<file path="config.mk">
export PLATFORM = ihp-sg13g2
export DESIGN_NAME = pong_frame_engine
export DESIGN_NICKNAME = d
export VERILOG_FILES = /design/src/rtl/pong_frame_engine.sv
export SDC_FILE = /design/constraint.sdc
export NUM_CORES = 1
export LEC_CHECK = 0
export ABC_CLOCK_PERIOD_IN_PS = 2400
export BUFFER_PORTS_ARGS = -buffer_cell sg13g2_buf_2
export CAP_MARGIN = 15
export CELL_PAD_IN_SITES_DETAIL_PLACEMENT = 1
export CELL_PAD_IN_SITES_GLOBAL_PLACEMENT = 2
export CORE_MARGIN = 25
export CORE_UTILIZATION = 36
export CTS_CLUSTER_DIAMETER = 200
export DETAILED_ROUTE_END_ITERATION = 6
export HOLD_SLACK_MARGIN = 0.08
export PLACE_DENSITY_LB_ADDON = 0.08
export SLEW_MARGIN = 20
export SYNTH_ARGS = -nofsm -noshare
export SYNTH_HDL_FRONTEND = slang
export SYNTH_SLANG_ARGS = --single-unit
</file>
<file path="constraint.sdc">
create_clock -name clock -period 2.4 [get_ports clock]
set_input_delay 0.24 -clock clock [delete_from_list [all_inputs] [get_ports clock]]
set_output_delay 0.24 -clock clock [all_outputs]
set_load 0.01 [all_outputs]
</file>
<file path="src/rtl/pong_frame_engine.sv">
// pong_frame_engine
//   Frame sequencer for a simple two-player Pong game. Each frame waits
//   FRAME_TICKS enabled clocks. It then erases the ball and both paddles,
//   updates the game state in a single clock, and redraws the ball and
//   paddles. Shapes are emitted one pixel per clock, in raster order
//   within each rectangle.
//
// Ports
//   clock, reset            system clock; asynchronous active-high reset
//   enable                  allows the WAIT countdown to run
//   sensor_1, sensor_2      raw paddle readings (left, right)
//   ball_colour             colour used to draw the ball
//   paddle_colour           colour used to draw both paddles
//   x_out, y_out            registered pixel coordinate
//   colour_out              registered pixel colour
//   plot                    pixel write strobe
//   frame_done              pulse that coincides with the last pixel of a frame
//   score_1, score_2        saturating player scores
//
// Pixel handshake: plot is a strobe with no back-pressure. x_out, y_out
// and colour_out are valid only in a cycle where plot=1. They hold their
// values in every other cycle.
module pong_frame_engine #(
    parameter int COORD_W      = 10,
    parameter int SCREEN_W     = 160,
    parameter int SCREEN_H     = 120,
    parameter int BALL_SIZE    = 4,
    parameter int PADDLE_W     = 4,
    parameter int PADDLE_H     = 16,
    parameter int FRAME_TICKS  = 833333,
    parameter int SENSOR_MAX   = 40,
    parameter int SENSOR_SCALE = 3
) (
    input  logic               clock,
    input  logic               reset,
    input  logic               enable,
    input  logic [COORD_W-1:0] sensor_1,
    input  logic [COORD_W-1:0] sensor_2,
    input  logic [2:0]         ball_colour,
    input  logic [2:0]         paddle_colour,
    output logic [COORD_W-1:0] x_out,
    output logic [COORD_W-1:0] y_out,
    output logic [2:0]         colour_out,
    output logic               plot,
    output logic               frame_done,
    output logic [3:0]         score_1,
    output logic [3:0]         score_2
);

    localparam int CNT_W = (FRAME_TICKS > 1) ? $clog2(FRAME_TICKS) : 1;
    localparam int PW    = 2 * COORD_W;  // headroom for the sensor product and overlap sums

    localparam logic [CNT_W-1:0]   RELOAD  = CNT_W'(FRAME_TICKS - 1);
    localparam logic [COORD_W-1:0] BS      = COORD_W'(BALL_SIZE);
    localparam logic [COORD_W-1:0] PDW     = COORD_W'(PADDLE_W);
    localparam logic [COORD_W-1:0] PDH     = COORD_W'(PADDLE_H);
    localparam logic [COORD_W-1:0] CX      = COORD_W'(SCREEN_W / 2);
    localparam logic [COORD_W-1:0] CY      = COORD_W'(SCREEN_H / 2);
    localparam logic [COORD_W-1:0] P_INIT  = COORD_W'((SCREEN_H - PADDLE_H) / 2);
    localparam logic [COORD_W-1:0] P2_X    = COORD_W'(SCREEN_W - PADDLE_W);
    localparam logic [COORD_W-1:0] BY_MAX  = COORD_W'(SCREEN_H - BALL_SIZE);
    localparam logic [COORD_W-1:0] BX_MAX  = COORD_W'(SCREEN_W - BALL_SIZE);
    localparam logic [COORD_W-1:0] HIT_R   = COORD_W'(SCREEN_W - PADDLE_W - BALL_SIZE);
    localparam logic [PW-1:0]      PY_MAX  = PW'(SCREEN_H - PADDLE_H);

    typedef enum logic [2:0] {
        S_WAIT, S_ERASE_B, S_ERASE_P1, S_ERASE_P2,
        S_UPDATE, S_DRAW_B, S_DRAW_P1, S_DRAW_P2
    } state_t;

    state_t state, state_nxt;

    logic [CNT_W-1:0]   cnt;
    logic [COORD_W-1:0] kx, ky;          // column and row inside the current rectangle
    logic [COORD_W-1:0] bx, by, p1y, p2y;
    logic               dir_x, dir_y;    // 1 = right / down

    // Rectangle currently being emitted.
    logic [COORD_W-1:0] w, h, ox, oy;
    logic               emitting, last, erasing;
    logic [2:0]         pix_colour;

    always_comb begin
        w = BS; h = BS; ox = bx; oy = by;
        emitting   = 1'b1;
        erasing    = 1'b0;
        pix_colour = ball_colour;
        case (state)
            S_ERASE_B:  begin erasing = 1'b1; end
            S_ERASE_P1: begin erasing = 1'b1; w = PDW; h = PDH; ox = '0; oy = p1y; end
            S_ERASE_P2: begin erasing = 1'b1; w = PDW; h = PDH; ox = P2_X; oy = p2y; end
            S_DRAW_B:   begin end
            S_DRAW_P1:  begin w = PDW; h = PDH; ox = '0; oy = p1y; pix_colour = paddle_colour; end
            S_DRAW_P2:  begin w = PDW; h = PDH; ox = P2_X; oy = p2y; pix_colour = paddle_colour; end
            default:    begin emitting = 1'b0; end
        endcase
        if (erasing) pix_colour = 3'b000;
        last = emitting && (kx == w - 1'b1) && (ky == h - 1'b1);
    end

    always_comb begin
        state_nxt = state;
        case (state)
            S_WAIT:     if (enable && cnt == '0) state_nxt = S_ERASE_B;
            S_ERASE_B:  if (last) state_nxt = S_ERASE_P1;
            S_ERASE_P1: if (last) state_nxt = S_ERASE_P2;
            S_ERASE_P2: if (last) state_nxt = S_UPDATE;
            S_UPDATE:   state_nxt = S_DRAW_B;
            S_DRAW_B:   if (last) state_nxt = S_DRAW_P1;
            S_DRAW_P1:  if (last) state_nxt = S_DRAW_P2;
            S_DRAW_P2:  if (last) state_nxt = S_WAIT;
            default:    state_nxt = S_WAIT;
        endcase
    end

    // Game-state update. Collisions read the paddle positions from before this update.
    logic [PW-1:0]      prod1, prod2;
    logic [COORD_W-1:0] p1y_nxt, p2y_nxt, bx_nxt, by_nxt;
    logic               dx_nxt, dy_nxt, hit_l, hit_r, miss_l, miss_r;
    logic [3:0]         s1_nxt, s2_nxt;

    always_comb begin
        prod1 = PW'(sensor_1) * PW'(SENSOR_SCALE);
        prod2 = PW'(sensor_2) * PW'(SENSOR_SCALE);
        p1y_nxt = p1y;
        p2y_nxt = p2y;
        if (PW'(sensor_1) < PW'(SENSOR_MAX))
            p1y_nxt = (prod1 > PY_MAX) ? COORD_W'(PY_MAX) : COORD_W'(prod1);
        if (PW'(sensor_2) < PW'(SENSOR_MAX))
            p2y_nxt = (prod2 > PY_MAX) ? COORD_W'(PY_MAX) : COORD_W'(prod2);

        hit_l  = (bx == PDW) && !dir_x &&
                 (PW'(by) + PW'(BS) > PW'(p1y)) && (PW'(by) < PW'(p1y) + PW'(PDH));
        hit_r  = (bx == HIT_R) && dir_x &&
                 (PW'(by) + PW'(BS) > PW'(p2y)) && (PW'(by) < PW'(p2y) + PW'(PDH));
        miss_l = (bx == '0) && !dir_x;
        miss_r = (bx == BX_MAX) && dir_x;

        s1_nxt = score_1;
        s2_nxt = score_2;
        if (miss_l || miss_r) begin
            // A miss respawns the ball and takes priority over any Y reflection.
            bx_nxt = CX;
            by_nxt = CY;
            dx_nxt = miss_l;
            dy_nxt = 1'b1;
            if (miss_l && score_2 != 4'd15) s2_nxt = score_2 + 4'd1;
            if (miss_r && score_1 != 4'd15) s1_nxt = score_1 + 4'd1;
        end else begin
            dy_nxt = dir_y;
            if (by == '0 && !dir_y)    dy_nxt = 1'b1;
            if (by == BY_MAX && dir_y) dy_nxt = 1'b0;
            dx_nxt = dir_x;
            if (hit_l) dx_nxt = 1'b1;
            if (hit_r) dx_nxt = 1'b0;
            by_nxt = dy_nxt ? by + 1'b1 : by - 1'b1;
            bx_nxt = dx_nxt ? bx + 1'b1 : bx - 1'b1;
        end
    end

    always_ff @(posedge clock or posedge reset) begin
        if (reset) begin
            state      <= S_WAIT;
            cnt        <= RELOAD;
            kx         <= '0;
            ky         <= '0;
            bx         <= CX;
            by         <= CY;
            dir_x      <= 1'b1;
            dir_y      <= 1'b1;
            p1y        <= P_INIT;
            p2y        <= P_INIT;
            score_1    <= '0;
            score_2    <= '0;
            x_out      <= '0;
            y_out      <= '0;
            colour_out <= '0;
            plot       <= 1'b0;
            frame_done <= 1'b0;
        end else begin
            state <= state_nxt;
            if (state == S_WAIT && enable)
                cnt <= (cnt == '0) ? RELOAD : cnt - 1'b1;

            if (!emitting || last) begin
                kx <= '0;
                ky <= '0;
            end else if (kx == w - 1'b1) begin
                kx <= '0;
                ky <= ky + 1'b1;
            end else begin
                kx <= kx + 1'b1;
            end

            plot       <= emitting;
            frame_done <= (state == S_DRAW_P2) && last;
            if (emitting) begin
                x_out      <= ox + kx;
                y_out      <= oy + ky;
                colour_out <= pix_colour;
            end

            if (state == S_UPDATE) begin
                bx      <= bx_nxt;
                by      <= by_nxt;
                dir_x   <= dx_nxt;
                dir_y   <= dy_nxt;
                p1y     <= p1y_nxt;
                p2y     <= p2y_nxt;
                score_1 <= s1_nxt;
                score_2 <= s2_nxt;
            end
        end
    end

endmodule
</file>
Word level (Yosys, flattened, before mapping)
Cells that the tools add are included.

word-level totals
  bits in writable memories = 0
  flip-flop bits (word level) = 118
  input bits = 29
  bits in read-only memories = 0
  memories = 0
  word-level logic and storage cells = 136
  bits in latches = 0

cells by class
  shifts and indexed selects = 0
  reduce and logical (&&, ||, !) cells = 38
  bitwise operators = 0
  div/mod/pow operators = 0
  magnitude comparators = 8
  $add $sub $neg = 15
  mux-type cells = 34
  equality and inequality tests = 22
  $mul = 2

operators with widths
  kind                                                         count
  two-way mux 10 bit                                           10
  adder 10 x 1 -> 10 bit, second input constant                4
  case mux 10 bit (2 select lines)                             2
  subtractor 10 x 1 -> 10 bit, second input constant           3
  two-way mux 3 bit                                            9
  > comparator 12 x 7 -> 1 bit, second input constant          2
  multiplier 10 x 2 -> 12 bit, second input constant           2
  case mux 3 bit (8 select lines)                              1
  adder 10 x 5 -> 11 bit, second input constant                2
  less-than comparator 10 x 11 -> 1 bit                        2
  adder 10 bit                                                 2
  == test 10 x 8 -> 1 bit, second input constant               2
  > comparator 20 x 10 -> 1 bit                                1
  zero test 10 bit                                             2
  zero test 20 bit                                             1
  less-than comparator 10 x 6 -> 1 bit, second input constant  2
  two-way mux 20 bit                                           1
  subtractor 20 x 1 -> 20 bit, second input constant           1
  logical AND 1 bit                                            17
  inequality test 2 bit, second input constant                 7
  == test 3 bit, second input constant                         4
  adder 10 x 3 -> 11 bit, second input constant                1
  > comparator 11 x 10 -> 1 bit                                1
  == test 10 bit                                               1
  other kinds (20)                                             39

Longest topological paths before layout
Gate-level depths: netlist (run 1).

  word-level depth = 9
  mapped depth = 16

Worst setup path before layout (run 1)
Ideal clock, no wire load.

  path type = register to register
  from = register state[0]
  to = register y_out[9]
  buffers on the path = 3
  clock period less this slack = 1916 ps
  slack = 484 ps
  cell stages (with the launch flop) = 16
  data arrival time = 1797 ps
  data required time = 2281 ps
  cells stage by stage = dfrbpq_1 buf_16 mux2_1 o21ai_1 buf_2 o21ai_1 a221oi_1 o21ai_1 o21ai_1 and3_1 buf_4 nor4_2 nor4_2 xor2_1 mux2_1 a21o_1

between the ends
  cells in the longest elaborated chain, start to end = 4

RTL lines
  what                                                     line  RTL
  from (decl)                                              71    state_t state, state_nxt;
  from (signal assigned)                                   181   state <= state_nxt;
  == test 3 bit or == test 3 x 2 -> 1 bit (tied branches)  88    case (state)
  OR reduction 2 bit (no line)                             -
  case mux 10 bit (2 select lines)                         88
  adder 10 bit                                             199   y_out <= oy + ky;
  to (signal assigned)                                     199
  to (decl)                                                42    output logic [COORD_W-1:0] y_out,

Several ways; a longest one is shown, not always the timed one.
A chain may end at the register's enable or synchronous reset.

Worst setup path in the final report (run 1)
  from = register state[0]
  to = register x_out[8]

between the ends
  cells in the longest elaborated chain, start to end = 4

RTL lines
  what                                                     line  RTL
  == test 3 bit or == test 3 x 2 -> 1 bit (tied branches)  88
  OR reduction 2 bit (no line)                             -
  case mux 10 bit (2 select lines)                         88
  adder 10 bit                                             198   x_out <= ox + kx;
  to (signal assigned)                                     198
  to (decl)                                                41    output logic [COORD_W-1:0] x_out,

Several ways; a longest one is shown, not always the timed one.

==> summary.txt, run 1 <==
Status = finished with violations
Failing checks = fanout limit
Worst setup margin = 0.2180 ns
Worst R2R Start = state[0]
Syn Std Cell Area = 0.01441 sq mm
Top cell type by total area after synthesis = dfrbpq_1
Nets = 1153
First-pass GRT wire length = 50620 microns
Startpoint types = flip-flop
Cell total after placement = 1105
Synth top cells by count = 113 x nor2_1, 112 x dfrbpq_1, 109 x nand2_1
DRT iter0 DRCs = 285
Global Route Usage Sum = 6.952%
Post-synth top flop = dfrbpq_1
TNS Setup = 0 ns
Critical path arrival = 2.36 ns
Io pins = 62
HP Class = in -> reg
Wl on Metal2 = 16870 microns
Crit end category = flip-flop
Cell area power density = 265.5 mW/mm^2
Reg2Reg Depth = 13
# H-tree levels = 4
Mapped Avg Cell Area = 13.89 sq um
Seq cells post-synth = 112
Die height = 250.0 microns
Post-synth top area share = 38.09%
Post-DP HPWL = 25730 microns
Hold_sp = sensor_1[0]
Final hold violations = 0
Top cells by area, synth = dfrbpq_1 38%, o21ai_1 6.8%, xnor2_1 5.7%
Max_cap viols = 0
Crit-path max cell delay = 0.34 ns
Syn nets = 1066
Final count of pins violating max slew = 0
Largest net degree at the start of global routing = 17
Finished Layout Cells = 1122
Count of final setup violators = 0
Vias = 7105
Final min period = 2.182 ns
DRC errors left = 0
Fin crit share = 90.92%
Gate Count Post-Synth = 1037
Cell mode on critical path = nand2_1
Most frequent cell after synthesis = nor2_1
Clock Tree Root = buf_8
Avg WL per Cell = 28.48 microns
Core area = 0.03915 sq mm
Metal3 Routed Length = 14810 microns
Final Skew = 0.01747 ns
Vias/cell = 6.332
RR Endpoint = x_out[8]
Starting Density = 36.79%
Clock buffer count from CTS = 17
Tap cells = 0
Gr ovfl total = 0
Worst slew margin = 83.81%
RSZ-0062 raised after global routing = false
Clk slew on worst S/H paths = 0.03 ns
Vias in the first global route = 7586
Worst vdd ir = 0.006637 V
# hold bufs at CTS = 0
Critical path type = reg -> reg
Maximum fanout along the worst path = 8
DR WL Metal4 = 273 microns
Critical Path Slowest Stage Cell = dfrbpq_1
Final wirelength = 31960 microns
Netlist cell types = 34
Warnings, synthesis = 1
Worst-skew pair later-pin latency = 0.32 ns
Layout area overhead = 8.375%
Hold Crit Depth = 3
Die width = 250.0 microns
CP Cell Sequence = buf_2, nand2_1, o21ai_1, nand2_1, a21o_1, a21oi_2, a221oi_1, or2_1, o21ai_1, nand2_1, xor2_1, mux2_1, a221oi_1
Slew @ Worst Pin = 0.4060 ns
RD Place Congestion = 0.5014
Core Rows = 52
Die ar. = 0.06252 sq mm
Fmax = 0.4583 GHz
CTS Buffer Depth = 2
Drt pass-1 iters = 4
Sink Count = 112
IO Port Bufs = 61
Final ANT Viol Nets = 0
Worst hold endpoint = p1y[0]
Post-Place Worst Slack = 0.1578 ns
Seq/Total Area, Yosys = 38.09%
N_diodes = 0
Lkg Pwr = 1434 nW
Initial antenna violation count = 0
CTS tree = done
Reg2Reg Setup Slack = 0.22 ns
Max-fanout violation count = 1
Worst path required time = 2.58 ns
Ratio of cells with drive above 1 in the final layout = 8.378%
[report_power, final]
group	internal (mW)	total, mW	switching, mW
Combinational	0.0391	0.0984	0.0591
Clock	1.00	1.55	0.546
Sequential	2.50	2.50	0
Total	3.54	4.15	0.605
[routing by layer]
layer / track usage (%) / share of wire (%)
Metal3: 11.45 / 46
Metal4: 0 / 0.85
Metal2: 16.90 / 53
Metal5: 0 / 0
[critical path: cells and delay by family, from the launching register on]
family	cells	cell delay [ns]
mux	1	0.19
compound gates	6	0.68
simple gates	4	0.54
xor+xnor	1	0.12
buf+inv	1	0.19
flops	1	0.34
[worst max path at each step]
| stage | from | cells after the start | slack, ns | end |
|---|---|---|---|---|
| 3_3_place_gp | state[0] | 13 | 0.22 | x_out[8] |
| 4_1_cts | state[0] | 13 | 0.19 | x_out[8] |
| 2_1_floorplan | reset | 1 | 0.03 | bx[0] |
| 6_report | state[0] | 13 | 0.22 | x_out[8] |
| 5_1_grt | state[1] | 14 | 0.02 | y_out[9] |
| 3_5_place_dp | state[0] | 13 | 0.16 | x_out[8] |
[placed cells by master, fill, tap and decap left out]
master and n:
xnor2_1 57, and2_1 18, nor2b_1 26, a21oi_2 1
and3_1 8, xor2_1 26, inv_1 46, a21oi_1 66
or2_1 17, nand3b_1 6, nand2b_1 25, buf_1 94
buf_2 68, buf_16 16, or3_1 3, o21ai_1 108
nor2_1 113, nor4_2 2, nor2_2 2, nand2_1 109
nor4_1 11, a22oi_1 34, nand3_1 41, a221oi_1 11
inv_2 3, and4_1 3, nor3_1 31, mux2_1 33
or4_1 2, a21o_1 18, nand4_1 10, buf_8 2
dfrbpq_1 112
[cell families after synthesis]
group,after synthesis,synth area share [%]
flops,112,38.09
xor+xnor,83,8.363
buf+inv,144,7.897
compound gates,238,16.31
mux,33,4.157
simple gates,427,25.18
[state kept, by name (all words and copies together), names as in the netlist]
signal and flops:
bx 10, kx 10, score_1 4, by 10
x_out 10, ky 10, score_2 4, cnt 20
plot 1, state 3, frame_done 1, colour_out 3
dir_x 1, p2y 7, p1y 7, y_out 10
dir_y 1
[layout make-up]
cell class / count / area (sq um)
fill: 2871 / 23540
timing repair buffer: 163 / 1323
multi-input combinational: 781 / 7782
sequential: 112 / 5487
clock buffer: 17 / 749.3
inverter: 49 / 272.2
[repair_timing]
action | CTS | global route
setup buffers | 0 | 0
endpoints found under the setup margin | 0 | 1
resized for setup | 0 | 1
[through the flow]
step	util (%)	power (mW)	area (sq um)	hold slack [ns]
6_report	39.87	4.146	15610	0.1370
3_5_place_dp	37.96	2.625	14860	0.2675
5_1_grt	39.87	4.268	15610	0.1290
3_3_place_gp	37.96	2.625	14860	0.2657
4_1_cts	39.87	4.192	15610	0.1253
2_1_floorplan	-	2.597	14410	0.2538
Note: power is estimated with default switching activity, not from simulation.
==> run 2, diff against run 1 <==
--- a/config.mk
+++ b/config.mk
@@ -10,6 +10,7 @@
 export CAP_MARGIN = 15
 export CELL_PAD_IN_SITES_DETAIL_PLACEMENT = 1
 export CELL_PAD_IN_SITES_GLOBAL_PLACEMENT = 2
+export CORE_ASPECT_RATIO = 0.5
 export CORE_MARGIN = 25
 export CORE_UTILIZATION = 36
 export CTS_CLUSTER_DIAMETER = 200
==> run 2 against run 1 <==
Net effect:
- the run still ends with fanout limit unresolved
- via count decreased by 0.38%
- setup slack lost 0.016 ns
- total power is 0.87% higher
- final area is essentially flat
- core utilization fell by 0.30 points
- die area increased by 1.9%
- clock skew fell by 0.011 ns
- register-to-register slack worse by 0.02 ns
- worst hold slack improved by 0.096 ns
- critical path depth stayed put
- critical path type unchanged
- largest cell class unchanged
==> summary.txt, run 2 (synthesis results as in run 1) <==
Most frequent cells in the layout = 112 x nor2_1, 111 x dfrbpq_1, 109 x nand2_1
Final ANT Viol Nets = 0
Final wirelength = 33970 microns
Io pins = 62
HP Class = in -> reg
Sink Count = 112
Startpoint types = flip-flop
Vias in the first global route = 7706
Cell area power density = 267.7 mW/mm^2
Final hold violations = 0
CTS Buffer Depth = 2
Logic pwr share = 2.4%
Final Util = 39.57%
Clk slew on worst S/H paths = 0.03 ns
Status = finished with violations
Gr ovfl total = 0
Drt pass-1 iters = 4
Worst-case hold slack = 0.2330 ns
Worst vdd ir = 0.006726 V
Max-fanout violation count = 1
Int Pwr = 3.565 mW
DRC errors left = 0
Failing checks = fanout limit
Final min period = 2.198 ns
Maximum fanout along the worst path = 7
Most common cell after layout, fill and taps aside = nor2_1
Die ar. = 0.06373 sq mm
Fmax = 0.4549 GHz
Finished Layout Cells = 1120
Final Cell Area = 0.01562 sq mm
Cell total after placement = 1103
Starting Density = 36.50%
Clock Tree Root = buf_16
Post-Place Worst Slack = 0.1410 ns
Slew @ Worst Pin = 0.3851 ns
Tap cells = 0
RSZ-0062 raised after global routing = false
Sequential share of power = 59.9%
Reg with most FFs = cnt
Placement Cell Area = 0.01484 sq mm
FILL cells = 2850
Vias/cell = 6.320
Lkg Pwr = 1466 nW
Initial antenna violation count = 0
Switching part of the total = 14.72%
Max reg flops = 20
Ratio of cells with drive above 1 in the final layout = 8.304%
N_diodes = 0
Worst slew margin = 84.64%
Max_cap viols = 0
# H-tree levels = 4
Die height = 191.5 microns
Worst setup margin = 0.2018 ns
Vias = 7078
DRT iter0 DRCs = 298
Total power draw = 4.182 mW
Core area = 0.03947 sq mm
Critical path type = reg -> reg
Avg WL per Cell = 30.33 microns
Setup Fix Bufs, Post-CTS = 0
First-pass GRT wire length = 52970 microns
Final Skew = 0.006221 ns
Layout area overhead = 8.426%
Critical path arrival = 2.30 ns
IO Port Bufs = 61
RD Place Congestion = 0.5050
Post-DP HPWL = 27660 microns
Largest net degree at the start of global routing = 17
Fin crit share = 91.59%
Crit end category = flip-flop
Worst path required time = 2.50 ns
Global Route Usage Sum = 7.030%
Core Rows = 37
Switch Pwr = 0.6157 mW
Final count of pins violating max slew = 0
Die width = 332.9 microns
TNS Setup = 0 ns
Nets = 1151
Clock buffer count from CTS = 17
Worst-skew pair later-pin latency = 0.22 ns
Clk pwr share = 37.7%
Count of final setup violators = 0
CTS tree = done
## run 2: cell count changes in the layout (fill, tap and decap cells not counted), sizes merged
cell  delta
buf      -2
## run 2: final timing paths
check                            startpoint  endpoint  slack (ns)  depth (start not counted)
worst min register to register       cnt[8]    cnt[8]        0.27                          1
worst min-delay path            sensor_1[0]    p1y[0]        0.23                          3
min in group asynchronous             reset   cnt[13]        0.46                          2
worst max-delay path                  by[1]     bx[8]        0.20                         13
worst max register to register        by[1]     bx[8]        0.20                         13
max in group asynchronous             reset  state[1]        1.32                          4
## run 2: worst max-delay path, cell delays in order, from the launching register on
cell and delay [ns]:
dfrbpq_1 0.28, nand2b_1 0.12, a21oi_1 0.15, nor4_1 0.21, o21ai_1 0.10, a22oi_1 0.12
o21ai_1 0.08, and4_1 0.11, nor3_1 0.21, nor2_2 0.12, buf_1 0.15, nand3b_1 0.13
a21oi_1 0.13, mux2_1 0.18
## run 2: repair_timing
action                     in CTS  in global routing
resized for setup               0                  3
setup endpoints to repair       0                  3
hold buffers                    0                  0
## run 2: layout make-up
cell class	count	area (sq um)	area share, %
sequential	112	5489	35.14
inverter	49	272.2	1.742
timing repair buffer	161	1303	8.340
multi-input combinational	781	7786	49.84
clock buffer	17	771.1	4.937
## run 2: power by group through the flow
stage / Combinational [mW] / Clock [mW] / Sequential (mW)
2_1_floorplan: 0.0622 / 0 / 2.53
3_3_place_gp: 0.102 / 0 / 2.52
3_5_place_dp: 0.104 / 0 / 2.52
4_1_cts: 0.104 / 1.61 / 2.50
5_1_grt: 0.115 / 1.67 / 2.50
6_report: 0.102 / 1.58 / 2.50
## run 2: per-layer routing
layer	global-route usage [%]	wire [microns]	share of wire, %	vias to the layer above
Metal5	0	0	0	-
Metal4	0	251	0.74	0
Metal3	12.46	16700	49	46
Metal2	16.01	17020	50	3281
Metal1	-	-	-	3751
==> run 3, diff against run 2 <==
--- a/config.mk
+++ b/config.mk
@@ -6,15 +6,16 @@
 export NUM_CORES = 1
 export LEC_CHECK = 0
 export ABC_CLOCK_PERIOD_IN_PS = 2400
-export BUFFER_PORTS_ARGS = -buffer_cell sg13g2_buf_2
 export CAP_MARGIN = 15
 export CELL_PAD_IN_SITES_DETAIL_PLACEMENT = 1
 export CELL_PAD_IN_SITES_GLOBAL_PLACEMENT = 2
 export CORE_ASPECT_RATIO = 0.5
-export CORE_MARGIN = 25
-export CORE_UTILIZATION = 36
+export CORE_MARGIN = 22
+export CORE_UTILIZATION = 37
 export CTS_CLUSTER_DIAMETER = 200
 export DETAILED_ROUTE_END_ITERATION = 6
+export DONT_BUFFER_PORTS = 1
+export GPL_TIMING_DRIVEN = 0
 export HOLD_SLACK_MARGIN = 0.08
 export PLACE_DENSITY_LB_ADDON = 0.08
 export SLEW_MARGIN = 20
==> run 3 against run 2 <==
Net effect:
- the run still ends with fanout limit unresolved
- final area grew 1.4%
- routed wire length up 4.5%
- final cell count rose by 0.71%
- core utilization up 2.2 points
- setup slack worse by 0.024 ns
- via count rose by 2.6%
- clock power barely moved
- total power is essentially flat
==> summary.txt, run 3 (synthesis results as in run 1) <==
Status = finished with violations
Hold_sp = sensor_1[0]
Max reg flops = 20
Worst R2R Start = state[1]
Most frequent cells in the layout = 122 x buf_1, 112 x nor2_1, 111 x dfrbpq_1
Critical path launch point = state[1]
Initial antenna violation count = 0
Clk slew on worst S/H paths = 0.03 ns
Failing checks = fanout limit
Logic pwr share = 2.1%
Drt pass-1 iters = 4
Switching part of the total = 14.95%
Die height = 183.5 microns
Cell area power density = 263.8 mW/mm^2
Critical path arrival = 2.33 ns
Sequential share of power = 59.9%
Core Rows = 36
Worst-skew pair later-pin latency = 0.23 ns
Fin crit share = 92.60%
DRC errors left = 0
Final Util = 41.75%
Die ar. = 0.05929 sq mm
DRT iter0 DRCs = 339
Largest net degree at the start of global routing = 17
First-pass GRT wire length = 54640 microns
Io pins = 62
Layout area overhead = 9.988%
Final min period = 2.222 ns
Vias in the first global route = 7736
N_diodes = 0
Nets = 1159
Worst vdd ir = 0.004855 V
Max-fanout violation count = 1
Starting Density = 37.96%
Maximum fanout along the worst path = 8
Vias/cell = 6.438
Final count of pins violating max slew = 0
Count of final setup violators = 0
IO Port Bufs = 0
Final Skew = 0.01281 ns
Vias = 7262
Most common cell after layout, fill and taps aside = buf_1
Switch Pwr = 0.6248 mW
Slew @ Worst Pin = 0.4345 ns
Clock Tree Root = buf_16
Final ANT Viol Nets = 0
Clock buffer count from CTS = 17
Critical path type = reg -> reg
Worst setup margin = 0.1777 ns
Fmax = 0.4500 GHz
Clk pwr share = 38.1%
Global Route Usage Sum = 8.042%
Gr ovfl total = 0
CTS Buffer Depth = 2
Core area = 0.03795 sq mm
RSZ-0062 raised after global routing = false
Post-DP HPWL = 28310 microns
CTS tree = done
Reg with most FFs = cnt
Ratio of cells with drive above 1 in the final layout = 7.447%
RD Place Congestion = 0.4956
Total power draw = 4.181 mW
Worst slew margin = 82.67%
# H-tree levels = 4
Int Pwr = 3.554 mW
Crit end category = flip-flop
Avg WL per Cell = 31.47 microns
Final hold violations = 0
Worst path required time = 2.51 ns
Sink Count = 112
Die width = 323.1 microns
Post-Place Worst Slack = -0.6437 ns
Max_cap viols = 0
Final wirelength = 35490 microns
Tap cells = 0
Startpoint types = flip-flop
HP Class = in -> reg
Lkg Pwr = 1354 nW
run 3: final timing paths:
check                      slack [ns]  cells after the start      end
max in group asynchronous        1.32                      4   p2y[1]
max                              0.18                     16    ky[4]
min in group asynchronous        0.48                      2    by[8]
max reg2reg                      0.18                     16    ky[4]
min reg2reg                      0.27                      1  cnt[12]
min                              0.13                      2   p1y[0]
run 3: repair_timing:
item | in CTS | in global routing
setup buffers | 3 | 7
hold buffers | 0 | 0
setup endpoints to repair | 51 | 38
resized for setup | 11 | 22
pin swaps | 2 | 4
run 3: routing by layer:
metal   vias to the layer above  GRT usage, %  wire, microns
Metal1                     3772             -              -
Metal2                     3407         18.56          18070
Metal3                       83         13.87          16840
Metal4                        0        0.2197            586
Metal5                        -             0              0
run 3: layout make-up:
type,instances,area (sq um)
Sequential cell,112,5489
Inverter,49,274.0
Multi-Input combinational cell,781,7835
Timing Repair Buffer,74,611.5
Fill cell,2725,22100
Buffer,95,865.5
Clock buffer,17,771.1
run 3: per-stage QoR:
stage	cells	setup TNS, ns	area [sq um]	hold WS [ns]
floorplan	1037	0	14410	0.2538
global placement	1037	-92.15	14410	0.2661
detailed placement	1101	-14.35	14870	0.2691
CTS	1121	0	15720	0.1147
global route	1128	0	15850	0.1125
finish	1128	0	15850	0.1341
run 3: power by group through the flow:
stage	registers (mW)	clock network (mW)	logic (mW)
CTS	2.50	1.61	0.0884
finish	2.50	1.59	0.0863
floorplan	2.53	0	0.0622
global route	2.50	1.68	0.0978
detailed placement	2.52	0	0.0879
global placement	2.54	0	0.0767
run 3: worst max-delay path, cell delays in order, from the launching register on:
cell	delay (ns)
dfrbpq_1	0.19
buf_8	0.09
buf_4	0.11
buf_2	0.15
buf_2	0.13
buf_2	0.14
nor2_1	0.05
buf_2	0.09
buf_2	0.14
inv_1	0.07
nand3_1	0.08
nor2_1	0.11
nand2_1	0.19
nand2_2	0.17
buf_1	0.14
buf_1	0.19
nor2_1	0.08
